===== src/rtl/mem_stage_lsu.sv =====
// mem_stage_lsu: pipeline memory stage between the execute register and writeback.
// Non-memory ops pass through a registered output slot. Loads and stores are issued one at a
// time over a valid/ready request bus; loads are lane-extracted and sign/zero-extended,
// stores are lane-shifted with byte strobes.
//
// Ports:
//   clk, reset_n                 clock, asynchronous active-low reset
//   in_*                         upstream op (valid/ready), ALU result doubles as address
//   dreq_*                       bus request (valid/ready), held stable until accepted
//   dresp_valid, dresp_data      bus response / write acknowledge
//   out_*                        writeback result (valid/ready), held stable until accepted
//
// Optional feature: define MEM_MISALIGN_CHECK_EN to trap misaligned accesses (no bus request,
// out_misalign=1, out_data=address). Without it, misaligned addresses are force-aligned and
// out_misalign is tied 0.
module mem_stage_lsu #(
    parameter int unsigned XLEN   = 64,
    parameter int unsigned REG_AW = 5,
    parameter int unsigned STRB_W = XLEN / 8
) (
    input  logic              clk,
    input  logic              reset_n,
    input  logic              in_valid,
    output logic              in_ready,
    input  logic [REG_AW-1:0] in_rd,
    input  logic              in_we,
    input  logic [XLEN-1:0]   in_alu,
    input  logic              in_load,
    input  logic              in_store,
    input  logic [1:0]        in_size,
    input  logic              in_unsigned,
    input  logic [XLEN-1:0]   in_wdata,
    output logic              dreq_valid,
    input  logic              dreq_ready,
    output logic [XLEN-1:0]   dreq_addr,
    output logic              dreq_write,
    output logic [1:0]        dreq_size,
    output logic [STRB_W-1:0] dreq_strobe,
    output logic [XLEN-1:0]   dreq_wdata,
    input  logic              dresp_valid,
    input  logic [XLEN-1:0]   dresp_data,
    output logic              out_valid,
    input  logic              out_ready,
    output logic [REG_AW-1:0] out_rd,
    output logic              out_we,
    output logic [XLEN-1:0]   out_data,
    output logic              out_misalign
);
    localparam int unsigned OFF_W = $clog2(STRB_W);

    typedef enum logic [1:0] {StIdle, StReq, StWait, StDone} state_e;

    state_e              state_q;
    logic                is_mem;
    logic                bad_size;
    logic [1:0]          lane_size;
    logic [XLEN-1:0]     size_mask;
    logic [XLEN-1:0]     aligned_addr;
    logic [OFF_W-1:0]    off;
    logic [STRB_W-1:0]   strobe;
    logic                accept;

    logic [XLEN-1:0]     req_addr_q;
    logic [XLEN-1:0]     req_wdata_q;
    logic                req_write_q;
    logic [1:0]          req_size_q;
    logic [STRB_W-1:0]   req_strobe_q;
    logic [1:0]          lane_size_q;
    logic                unsigned_q;
    logic [REG_AW-1:0]   rd_q;
    logic                we_q;

    logic                out_valid_q;
    logic [REG_AW-1:0]   out_rd_q;
    logic                out_we_q;
    logic [XLEN-1:0]     out_data_q;

    logic [XLEN-1:0]     shifted;
    logic [XLEN-1:0]     load_val;

`ifdef MEM_MISALIGN_CHECK_EN
    logic                misalign;
    logic                out_misalign_q;
    assign misalign     = bad_size || ((in_alu & size_mask) != '0);
    assign out_misalign = out_misalign_q;
`else
    assign out_misalign = 1'b0;
`endif

    always_comb begin
        is_mem       = in_load | in_store;
        // Doubleword on a 32-bit datapath: treated as a full-width access at an aligned address.
        bad_size     = 32'(in_size) > OFF_W;
        lane_size    = bad_size ? 2'(OFF_W) : in_size;
        size_mask    = (XLEN'(1) << in_size) - XLEN'(1);
        aligned_addr = in_alu & ~size_mask;
        off          = aligned_addr[OFF_W-1:0];
        // Low (1<<size) strobe bits set, then moved up to the byte lane; loads enable all lanes.
        if (in_store) begin
            strobe = ~({STRB_W{1'b1}} << (4'd1 << lane_size)) << off;
        end else begin
            strobe = {STRB_W{1'b1}};
        end
    end

    always_comb begin
        shifted = dresp_data >> {req_addr_q[OFF_W-1:0], 3'b000};
        case (lane_size_q)
            2'd0: begin
                if (unsigned_q) load_val = XLEN'(shifted[7:0]);
                else            load_val = XLEN'($signed(shifted[7:0]));
            end
            2'd1: begin
                if (unsigned_q) load_val = XLEN'(shifted[15:0]);
                else            load_val = XLEN'($signed(shifted[15:0]));
            end
            2'd2: begin
                if (unsigned_q) load_val = XLEN'(shifted[31:0]);
                else            load_val = XLEN'($signed(shifted[31:0]));
            end
            default: load_val = shifted;
        endcase
    end

    assign in_ready    = reset_n && (state_q == StIdle) && (!out_valid_q || out_ready);
    assign accept      = in_valid && in_ready;
    assign dreq_valid  = (state_q == StReq);
    assign dreq_addr   = req_addr_q;
    assign dreq_write  = req_write_q;
    assign dreq_size   = req_size_q;
    assign dreq_strobe = req_strobe_q;
    assign dreq_wdata  = req_wdata_q;
    assign out_valid   = out_valid_q;
    assign out_rd      = out_rd_q;
    assign out_we      = out_we_q;
    assign out_data    = out_data_q;

    always_ff @(posedge clk or negedge reset_n) begin
        if (!reset_n) begin
            state_q        <= StIdle;
            req_addr_q     <= '0;
            req_wdata_q    <= '0;
            req_write_q    <= 1'b0;
            req_size_q     <= '0;
            req_strobe_q   <= '0;
            lane_size_q    <= '0;
            unsigned_q     <= 1'b0;
            rd_q           <= '0;
            we_q           <= 1'b0;
            out_valid_q    <= 1'b0;
            out_rd_q       <= '0;
            out_we_q       <= 1'b0;
            out_data_q     <= '0;
`ifdef MEM_MISALIGN_CHECK_EN
            out_misalign_q <= 1'b0;
`endif
        end else begin
            unique case (state_q)
                StIdle: begin
                    if (out_valid_q && out_ready) out_valid_q <= 1'b0;
                    if (accept) begin
                        if (!is_mem) begin
                            out_valid_q    <= 1'b1;
                            out_rd_q       <= in_rd;
                            out_we_q       <= in_we;
                            out_data_q     <= in_alu;
`ifdef MEM_MISALIGN_CHECK_EN
                            out_misalign_q <= 1'b0;
                        end else if (misalign) begin
                            // Trap straight into the result slot; no bus traffic.
                            out_valid_q    <= 1'b1;
                            out_rd_q       <= in_rd;
                            out_we_q       <= 1'b0;
                            out_data_q     <= in_alu;
                            out_misalign_q <= 1'b1;
                            state_q        <= StDone;
`endif
                        end else begin
                            req_addr_q   <= aligned_addr;
                            req_wdata_q  <= in_wdata << {off, 3'b000};
                            req_write_q  <= in_store;
                            req_size_q   <= in_size;
                            req_strobe_q <= strobe;
                            lane_size_q  <= lane_size;
                            unsigned_q   <= in_unsigned;
                            rd_q         <= in_rd;
                            we_q         <= in_we;
                            state_q      <= StReq;
                        end
                    end
                end
                StReq: begin
                    if (dreq_ready) state_q <= StWait;
                end
                StWait: begin
                    if (dresp_valid) begin
                        // Store acknowledges carry no writeback: we forced low, data zero.
                        out_valid_q    <= 1'b1;
                        out_rd_q       <= rd_q;
                        out_we_q       <= we_q & ~req_write_q;
                        out_data_q     <= req_write_q ? '0 : load_val;
`ifdef MEM_MISALIGN_CHECK_EN
                        out_misalign_q <= 1'b0;
`endif
                        state_q        <= StDone;
                    end
                end
                StDone: begin
                    if (out_ready) begin
                        out_valid_q <= 1'b0;
                        state_q     <= StIdle;
                    end
                end
                default: state_q <= StIdle;
            endcase
        end
    end

endmodule


===== config.mk =====
export PLATFORM = ihp-sg13g2
export DESIGN_NAME = mem_stage_lsu
export DESIGN_NICKNAME = d
export VERILOG_FILES = /design/src/rtl/mem_stage_lsu.sv
export SDC_FILE = /design/constraint.sdc
export NUM_CORES = 1
export LEC_CHECK = 0
export BUFFER_PORTS_ARGS = -buffer_cell sg13g2_buf_2
export CELL_PAD_IN_SITES_DETAIL_PLACEMENT = 0
export CELL_PAD_IN_SITES_GLOBAL_PLACEMENT = 2
export CORE_MARGIN = 17
export CORE_UTILIZATION = 35
export DETAILED_ROUTE_END_ITERATION = 7
export PLACE_DENSITY = 0.88
export SETUP_SLACK_MARGIN = 0.5
export SLEW_MARGIN = 0
export SYNTH_ARGS = -nofsm -noshare
export SYNTH_HDL_FRONTEND = slang
export SYNTH_SLANG_ARGS = --single-unit

===== constraint.sdc =====
create_clock -name clk -period 1.7 [get_ports clk]
set_input_delay 0.34 -clock clk [delete_from_list [all_inputs] [get_ports clk]]
set_output_delay 0.34 -clock clk [all_outputs]
set_load 0.02 [all_outputs]

==> results.cfg, run 1 <==
[power_and_ir_drop]
leakagePower_nw = 2394
seqPwrFrac_pct = 41.9
switching_power_mw = 8.615
ir_worst_vdd_mv = 17.66
switching_share_pct = 31.68
combPwrFrac_pct = 42.5
powerDensity_mw_per_mm2 = 820.8
internal-power_mw = 18.58
power_frac_clock_pct = 15.5

[logic_synthesis]
synth-seq-cells = 219
syn_area_mm2 = 0.02406
synthCells = 1388
yosys_warnings = 1
ys_seq_area_share_pct = 44.59
ys_types = 36
syn_avg_cell_area_um2 = 17.34
syn_nets = 1597
synthFlopType = dfrbpq_1

[die]
die_h_um = 296.2
die_w_um = 296.2
nWellTaps = 0
start_util_pct = 35.79
core_area_mm2 = 0.06724
num_io_pins = 422
die_area_mm2 = 0.08774
num_rows = 68

[timing]
worst_slew_pin_slew_ps = 301.6
maxSlewHeadroom_pct = 87.97
fmax_mhz = 705.7
hold_viol_final = 0
period_share_pct = 83.36
min_period_ps = 1417
setup-violations-final = 0
fin_skew_ps = 12.32
grt_setup_unrepaired = true
finalMaxSlewViolations = 0
drv_fanout = 0
fin_ws_ps = 283.0

[layout]
antenna_cells = 0
fillers = 3907
nNetsFinal = 2251
final_area_mm2 = 0.03313
drive_above_1_share_pct = 34.64
syn2layout_area_growth_pct = 37.67

[clocking]
cts_tree = done
cts-root-buf = buf_8
clkLatencyLatePin_ps = 310
numCtsBuffers = 33
clkSinkCount = 219
cts_buffer_depth = 3
path_clk_slew_ps = 30
htreeDepth = 2

[worst_setup_path]
crit_arrival_ps = 1580
crit_path_top_delay_cell = a221oi_1
critPathKind = reg -> reg
start_kind = register
slowest_delay_ps = 220
path_cells = buf_8, mux2_1, a221oi_1, nor3_2, a221oi_1, buf_8, buf_8, a221oi_1
worst_ep_required_time_ps = 1860
cp-end-kind = register
critical_path.max_fanout = 8

[place]
placed_area_mm2 = 0.02878
portBuffers = 420
place.detailed.hpwl_um = 66710
gp_congestion = 0.6130
dp_slack_ps = -0.3745

[grt]
grt_use_total_pct = 11.49
grt_pass1_wl_um = 113100
grt_pass1_vias = 13630
grt.overflow.total = 0
grt_use_metal3_pct = 18.66
grt_antenna_before_repair = 0
use_metal4_pct = 0.4178
grt_use_metal2_pct = 27.78
grt_max_degree = 9
busiest_layer = Metal2

[run]
maxCapViolations = 0

[drt]
routed_via_density = 6.523
routed_wl_um = 80890
routedWlPerCell_um = 39.63
drtAntennaViolNets = 0
dr.pass1.iters = 5
drcViolationCount = 0
dr_total_vias = 13313
detail_route.iter0.violations = 947

[outcome]
status = finished, final reports clean

[worst_hold_path]
hp-class = in -> reg
worst paths after layout:
kind | cells after the start | from | endpoint | slack (ps)
worst max-delay path | 8 | dreq_addr[1] | out_data[34] | 280
worst min-delay path | 2 | in_alu[52] | dreq_addr[52] | 230
worst max register to register | 8 | dreq_addr[1] | out_data[34] | 280
worst min register to register | 2 | dreq_addr[9] | dreq_addr[9] | 280
max in group asynchronous | 5 | reset_n | out_data[53] | 560
min in group asynchronous | 2 | reset_n | dreq_wdata[60] | 400
synth_stat cells, types with 17 or more instances:
cell	instances	area, um2
nand2_1	96	696.7
buf_1	68	493.5
a221oi_1	62	899.9
o21ai_1	102	925.3
a22oi_1	91	987.2
and2_1	28	254.0
nor2b_1	23	208.7
nand3_1	31	281.2
nor4_1	17	185.1
nor2_1	61	442.7
inv_1	74	402.8
mux2_1	264	4790
buf_2	50	453.6
dfrbpq_1	219	10730
a21oi_1	37	335.7
a21o_1	21	266.7
nor3_1	35	317.5
nand2b_1	50	453.6
cell type report:
| type | instances | area [um2] | share of cell area [%] |
|---|---|---|---|
| Multi-Input combinational cell | 960 | 11890 | 35.89 |
| Timing Repair Buffer | 752 | 8646 | 26.10 |
| Clock buffer | 34 | 1433 | 4.327 |
| Sequential cell | 219 | 10740 | 32.41 |
| Tie cell | 1 | 7.258 | 0.02191 |
| Inverter | 75 | 413.7 | 1.249 |
through the flow:
step	hold slack (ps)	setup TNS [ps]	utilization, %	std cells	power (mW)
floorplan	298.7	0	-	1388	17.41
global placement	269.9	0	42.81	1926	21.22
detailed placement	274.7	-0.3745	42.81	1926	21.39
CTS	191.9	0	47.38	2004	26.56
global route	189.8	0	49.27	2041	28.38
finish	228.6	0	49.27	2041	27.19
flip-flops by register name, indices dropped and copies added, names as in the netlist, 2 cells and up:
name         cells
dreq_wdata      64
rd_q             5
out_rd           5
lane_size_q      2
dreq_addr       64
state_q          2
out_data        64
dreq_strobe      8
logic make-up (layout without fill, tap and decap cells):
family	after synthesis	count (layout)	share of synthesized area, %
compound gates	314	314	14.25
buf+inv	208	861	7.247
flops	219	219	44.59
mux	265	265	19.99
other cells	1	1	0.03016
simple gates	381	381	13.89
timing repair:
action	CTS	global route
hold buffers	0	0
setup buffers	44	37
gates resized for setup	204	105
endpoints found under the hold margin	0	0
pin swaps	62	49
endpoints found under the setup margin	238	242
worst max-delay path, delay by kind of cell, from the launching register on:
family / cells / cell delay [ps]
muxes: 1 / 180
AOI/OAI and AO/OA: 3 / 470
DFF: 1 / 190
buffers and inverters: 3 / 340
and+or+nand+nor: 1 / 70
metal layers:
| layer | wire length, um | vias up |
|---|---|---|
| Metal1 | - | 6487 |
| Metal2 | 40410 | 6360 |
| Metal3 | 36780 | 458 |
| Metal4 | 3553 | 8 |
| Metal5 | 154 | - |
cells in the final DEF, fill, tap and decap left out, types with 2 or more instances in the layout:
master    instances
buf_16           58
and2_1           26
nor3_1           23
buf_2           487
dfrbpq_1        214
a21o_1           20
buf_8            70
a21oi_2           6
dfrbpq_2          5
o21ai_1         102
nor2b_1          18
nand4_1           2
nor2b_2           6
mux2_1          253
nand2b_1         47
nand2b_2          3
nor2_2            4
nor4_1            8
nand3b_1          3
and4_1            8
a221oi_1         62
or2_1             9
and2_2            2
nand2_2           7
nand2_1          89
nand3_1          31
buf_4            19
buf_1           152
nor3_2           14
a22oi_1          91
inv_1            74
a21oi_1          32
mux2_2           12
nor2_1           59
nor4_2           10
or3_1             8
power groups by stage:
stage	registers, mW	logic [mW]	clock network [mW]
after floorplan	12.5	4.96	0
after global placement	11.4	9.82	0
after detailed placement	11.4	9.95	0
after CTS	11.4	10.9	4.24
after global routing	11.6	12.3	4.43
final	11.4	11.6	4.22
No activity file was read; power rests on OpenSTA's default activity.
==> run 2, diff against run 1 <==
- CORE_UTILIZATION: 35 -> 31
- PLACE_DENSITY: 0.88 -> 0.82
- clock period: 1.7 -> 1.28 ns (I/O delays scaled with it)
==> results.cfg, run 2 (synthesis results as in run 1) <==
[power_and_ir_drop]
total_power_mw = 44.00
ir_worst_vdd_mv = 26.71
powerDensity_mw_per_mm2 = 1099
leakagePower_nw = 2753

[clocking]
cts-root-buf = buf_16
clkLatencyLatePin_ps = 260
cts_tree = done
numCtsBuffers = 33
htreeDepth = 2
cts_buffer_depth = 3
path_clk_slew_ps = 30
clkSinkCount = 219
postCtsHoldBufs = 0

[layout]
syn2layout_area_growth_pct = 66.40
final_cell_mix = buf_1 (323), buf_8 (302), buf_2 (284), mux2_1 (260), dfrbpq_2 (207)
drive_above_1_share_pct = 43.22
final_common_cell = buf_1
antenna_cells = 0
regArea_mm2 = 0.01110
utilization_pct = 52.22
multi_input_area_mm2 = 0.01193
nNetsFinal = 2496
fillers = 4148

[die]
die_w_um = 312.6
nWellTaps = 0
die_area_mm2 = 0.09773
num_rows = 73
core_area_mm2 = 0.07669
num_io_pins = 422
start_util_pct = 31.38
die_h_um = 312.6

[drt]
routed_wl_um = 87560
routed_via_density = 6.288
detail_route.iter0.violations = 1078
routedWlPerCell_um = 38.30
metal4WireLength_um = 3144
dr.pass1.iters = 5
drcViolationCount = 0
highest_layer = Metal5
drtAntennaViolNets = 0
wl_metal2_um = 46180
wl_metal3_um = 38190
dr_total_vias = 14375

[worst_hold_path]
holdPathStages = 2
hp-class = in -> reg
min_to = unsigned_q
min_from = in_unsigned

[timing]
fin_skew_ps = 8.247
min_period_ps = 1339
maxSlewHeadroom_pct = 90.13
finalMaxSlewViolations = 0
hold_viol_final = 0
worst_slew_pin_slew_ps = 247.4
setup-violations-final = 52
drv_fanout = 0
period_share_pct = 104.6
grt_setup_unrepaired = true
fin_ws_ps = -58.58
fmax_mhz = 747.1

[place]
place.detailed.hpwl_um = 69020
gp_congestion = 0.6164
portBuffers = 420

[worst_setup_path]
cp-end-kind = register
timing.rr.end = out_data[50]
start_kind = register
critPathKind = reg -> reg
r2r-start = dreq_addr[1]
r2r_setup_slack_ps = -60
critical_path.max_fanout = 8
worst_ep_required_time_ps = 1390
rr_worst_depth = 9
crit_arrival_ps = 1450

[outcome]
status = complete, but fails checks
violations = setup timing

[grt]
grt_max_degree = 9
grt.overflow.total = 0
grt_use_total_pct = 10.91
grt_pass1_vias = 14250
grt_pass1_wl_um = 119500
grt_antenna_before_repair = 0

[run]
maxCapViolations = 0
==> run 2: cell count changes in the layout (fill, tap and decap cells not counted), moves of 7 or more <==
cell and change:
a21oi_1 -14, a21oi_2 +14, buf_1 +171, buf_16 +32, buf_2 -203, buf_4 +13, buf_8 +232, dfrbpq_1 -202
dfrbpq_2 +202, mux2_1 +7, mux2_2 -7, nand2_1 -9, nand2_2 +9
==> run 2: what timing repair did <==
item                                    4_1_cts  5_1_grt
endpoints found under the hold margin         0        0
pin swaps                                    61       44
gates resized for setup                     332      405
gates cloned                                  0        0
setup buffers                                73      135
endpoints found under the setup margin      602      586
==> run 2: how the worst max path moves through the flow <==
stage / endpoint / cells past startpoint / from / slack (ps)
final: out_data[50] / 9 / dreq_addr[1] / -60
after global routing: out_data[38] / 9 / dreq_addr[1] / -150
after CTS: out_data[35] / 7 / dreq_addr[1] / -50
after detailed placement: dreq_strobe[6] / 9 / reset_n / -350
after global placement: out_data[11] / 9 / dreq_addr[1] / -240
after floorplan: out_data[33] / 9 / dreq_addr[1] / -70
==> run 2: report_power, final <==
group	switching [mW]	internal (mW)
sequential	1.86	14.4
clock	2.18	3.87
combinational	8.83	12.8
total	12.9	31.1
==> run 2: per-stage QoR <==
stage	hold WS, ps	setup TNS (ps)	setup slack, ps	std cells	area [um2]
detailed placement	274.7	-16620	-353.8	2044	30830
CTS	145.5	-1761	-52.04	2151	35840
global placement	274.2	-10610	-236.5	2041	30810
floorplan	298.6	-2176	-72.53	1388	25480
global route	149.4	-8204	-146.6	2286	40040
finish	192.6	-1836	-58.58	2286	40040
==> run 2: cell type report <==
cell class	count	area share, %
tie	1	0.01812
sequential	219	27.73
timing repair buffer	997	37.58
inverter	75	1.024
clock buffer	34	3.851
multi-input combinational	960	29.80
==> run 2: worst max-delay path, cell delays in order, from the launching register on <==
cell	delay [ps]
dfrbpq_2	230
buf_8	130
nor2b_2	70
buf_1	80
nand4_1	110
nand3_1	80
a221oi_1	100
buf_8	140
buf_8	90
a221oi_1	140
==> run 2: routing by layer <==
| metal | vias to the layer above | GRT usage, % |
|---|---|---|
| Metal5 | - | 0 |
| Metal2 | 6898 | 27.11 |
| Metal4 | 10 | 0.09961 |
| Metal3 | 494 | 17.39 |
| Metal1 | 6973 | - |
==> run 3, diff against run 2 <==
- SETUP_SLACK_MARGIN: 0.5 -> 0.15
==> results.cfg, run 3 (synthesis results as in run 1) <==
[die]
nWellTaps = 0
num_rows = 73
die_h_um = 312.6
start_util_pct = 31.38
die_w_um = 312.6
num_io_pins = 422
core_area_mm2 = 0.07669
die_area_mm2 = 0.09773

[timing]
period_share_pct = 107.2
worst_slew_pin_slew_ps = 265.1
fin_skew_ps = 6.543
drv_fanout = 0
finalMaxSlewViolations = 0
fin_ws_ps = -92.77
grt_setup_unrepaired = true
maxSlewHeadroom_pct = 89.43
min_period_ps = 1373
hold_viol_final = 0
setup-violations-final = 54
fmax_mhz = 728.5

[place]
placed_area_mm2 = 0.03093
dpl.cell_count = 2039
place.detailed.hpwl_um = 70010
portBuffers = 420
gp_congestion = 0.6122
dp_slack_ps = -226.9

[worst_setup_path]
critPathKind = reg -> reg
rr_worst_depth = 10
crit_path_top_delay_cell = dfrbpq_2
crit_arrival_ps = 1500
critPathBufInv = 5
worst_ep_required_time_ps = 1410
slowest_delay_ps = 240
crit_path_frequent_cell = buf_8
cp-end-kind = register
timing.rr.end = out_data[14]
path_cells = buf_4, buf_8, buf_8, buf_8, mux2_1, nor3_2, nor4_2, buf_2, a21oi_1, a22oi_1
r2r-start = dreq_addr[1]
critical_path.max_fanout = 8
start_kind = register
r2r_setup_slack_ps = -90
crit_family = buffers and inverters

[worst_hold_path]
hp-class = in -> reg
holdPathStages = 2
min_from = in_alu[50]
min_to = dreq_addr[50]

[drt]
dr.pass1.iters = 5
drtAntennaViolNets = 0
dr_total_vias = 13466
routed_via_density = 6.343
drcViolationCount = 0
routedWlPerCell_um = 39.16
routed_wl_um = 83130
detail_route.iter0.violations = 832

[grt]
grt.overflow.total = 0
grt_antenna_before_repair = 0
grt_use_total_pct = 10.66
grt_pass1_wl_um = 116500
grt_max_degree = 9
grt_pass1_vias = 13939

[clocking]
clkSinkCount = 219
path_clk_slew_ps = 30
cts-root-buf = buf_16
clkLatencyLatePin_ps = 260
cts_tree = done
numCtsBuffers = 33
cts_buffer_depth = 3
postCtsHoldBufs = 0
htreeDepth = 2

[layout]
final_cell_mix = buf_2 (482), mux2_1 (260), dfrbpq_1 (213), buf_1 (203), o21ai_1 (102)
instances_no_fill = 2123
drive_above_1_share_pct = 34.39
syn2layout_area_growth_pct = 44.02
fillers = 4596
final_area_mm2 = 0.03466
final_common_cell = buf_2
multi_input_area_mm2 = 0.01186
nNetsFinal = 2333
regArea_mm2 = 0.01074
antenna_cells = 0

[power_and_ir_drop]
powerDensity_mw_per_mm2 = 1079
leakagePower_nw = 2914
ir_worst_vdd_mv = 21.45
total_power_mw = 37.41

[outcome]
status = complete, but fails checks
violations = setup timing

[run]
maxCapViolations = 0
## run 3: cell types whose count changed in the layout (fill, tap and decap cells not counted), moves of 12 or more
| cell | before | now |
|---|---|---|
| a21oi_1 | 18 | 34 |
| a21oi_2 | 20 | 4 |
| buf_1 | 323 | 203 |
| buf_16 | 90 | 78 |
| buf_2 | 284 | 482 |
| buf_8 | 302 | 81 |
| dfrbpq_1 | 12 | 213 |
| dfrbpq_2 | 207 | 6 |
## run 3: layout make-up
| type | instances | area share [%] |
|---|---|---|
| clock buffers | 34 | 4.450 |
| tie cells | 1 | 0.02094 |
| multi-input cells | 960 | 34.21 |
| inverters | 75 | 1.183 |
| flip-flops and latches | 219 | 30.99 |
| repair buffers | 834 | 29.15 |
## run 3: report_power, final
part	internal (mW)	switching [mW]	total [mW]
Clock	3.86	2.13	6.00
Combinational	8.02	8.18	16.2
Sequential	13.9	1.36	15.2
Total	25.7	11.7	37.4
## run 3: worst max path at each step
stage                       from           end  slack (ps)  cells past startpoint
floorplan           dreq_addr[1]  out_data[33]         -70                      9
global placement         reset_n  out_data[22]        -180                      9
detailed placement       reset_n  out_data[22]        -230                      9
CTS                 dreq_addr[1]  out_data[61]         -80                      8
global route        dreq_addr[1]  out_data[11]        -150                      9
finish              dreq_addr[1]  out_data[14]         -90                     10
## run 3: metal layers
metal	track usage (%)	wire (um)	up-vias
Metal3	17.07	37430	327
Metal5	0	13	-
Metal4	0.4157	2602	4
Metal2	26.06	43080	6504
Metal1	-	-	6631
## run 3: timing repair
action,4_1_cts,5_1_grt
gates resized for setup,120,66
pin swaps,31,52
setup endpoints to repair,196,211
setup buffers,24,26
## run 3: per-stage QoR
step | setup TNS [ps] | utilization, % | hold slack [ps]
after floorplan | -2176 | - | 298.7
after global placement | -14360 | 40.32 | 273.5
after detailed placement | -20820 | 40.33 | 276.7
after CTS | -2267 | 44.20 | 144.7
after global routing | -7420 | 45.19 | 146.2
final | -3104 | 45.19 | 192.9
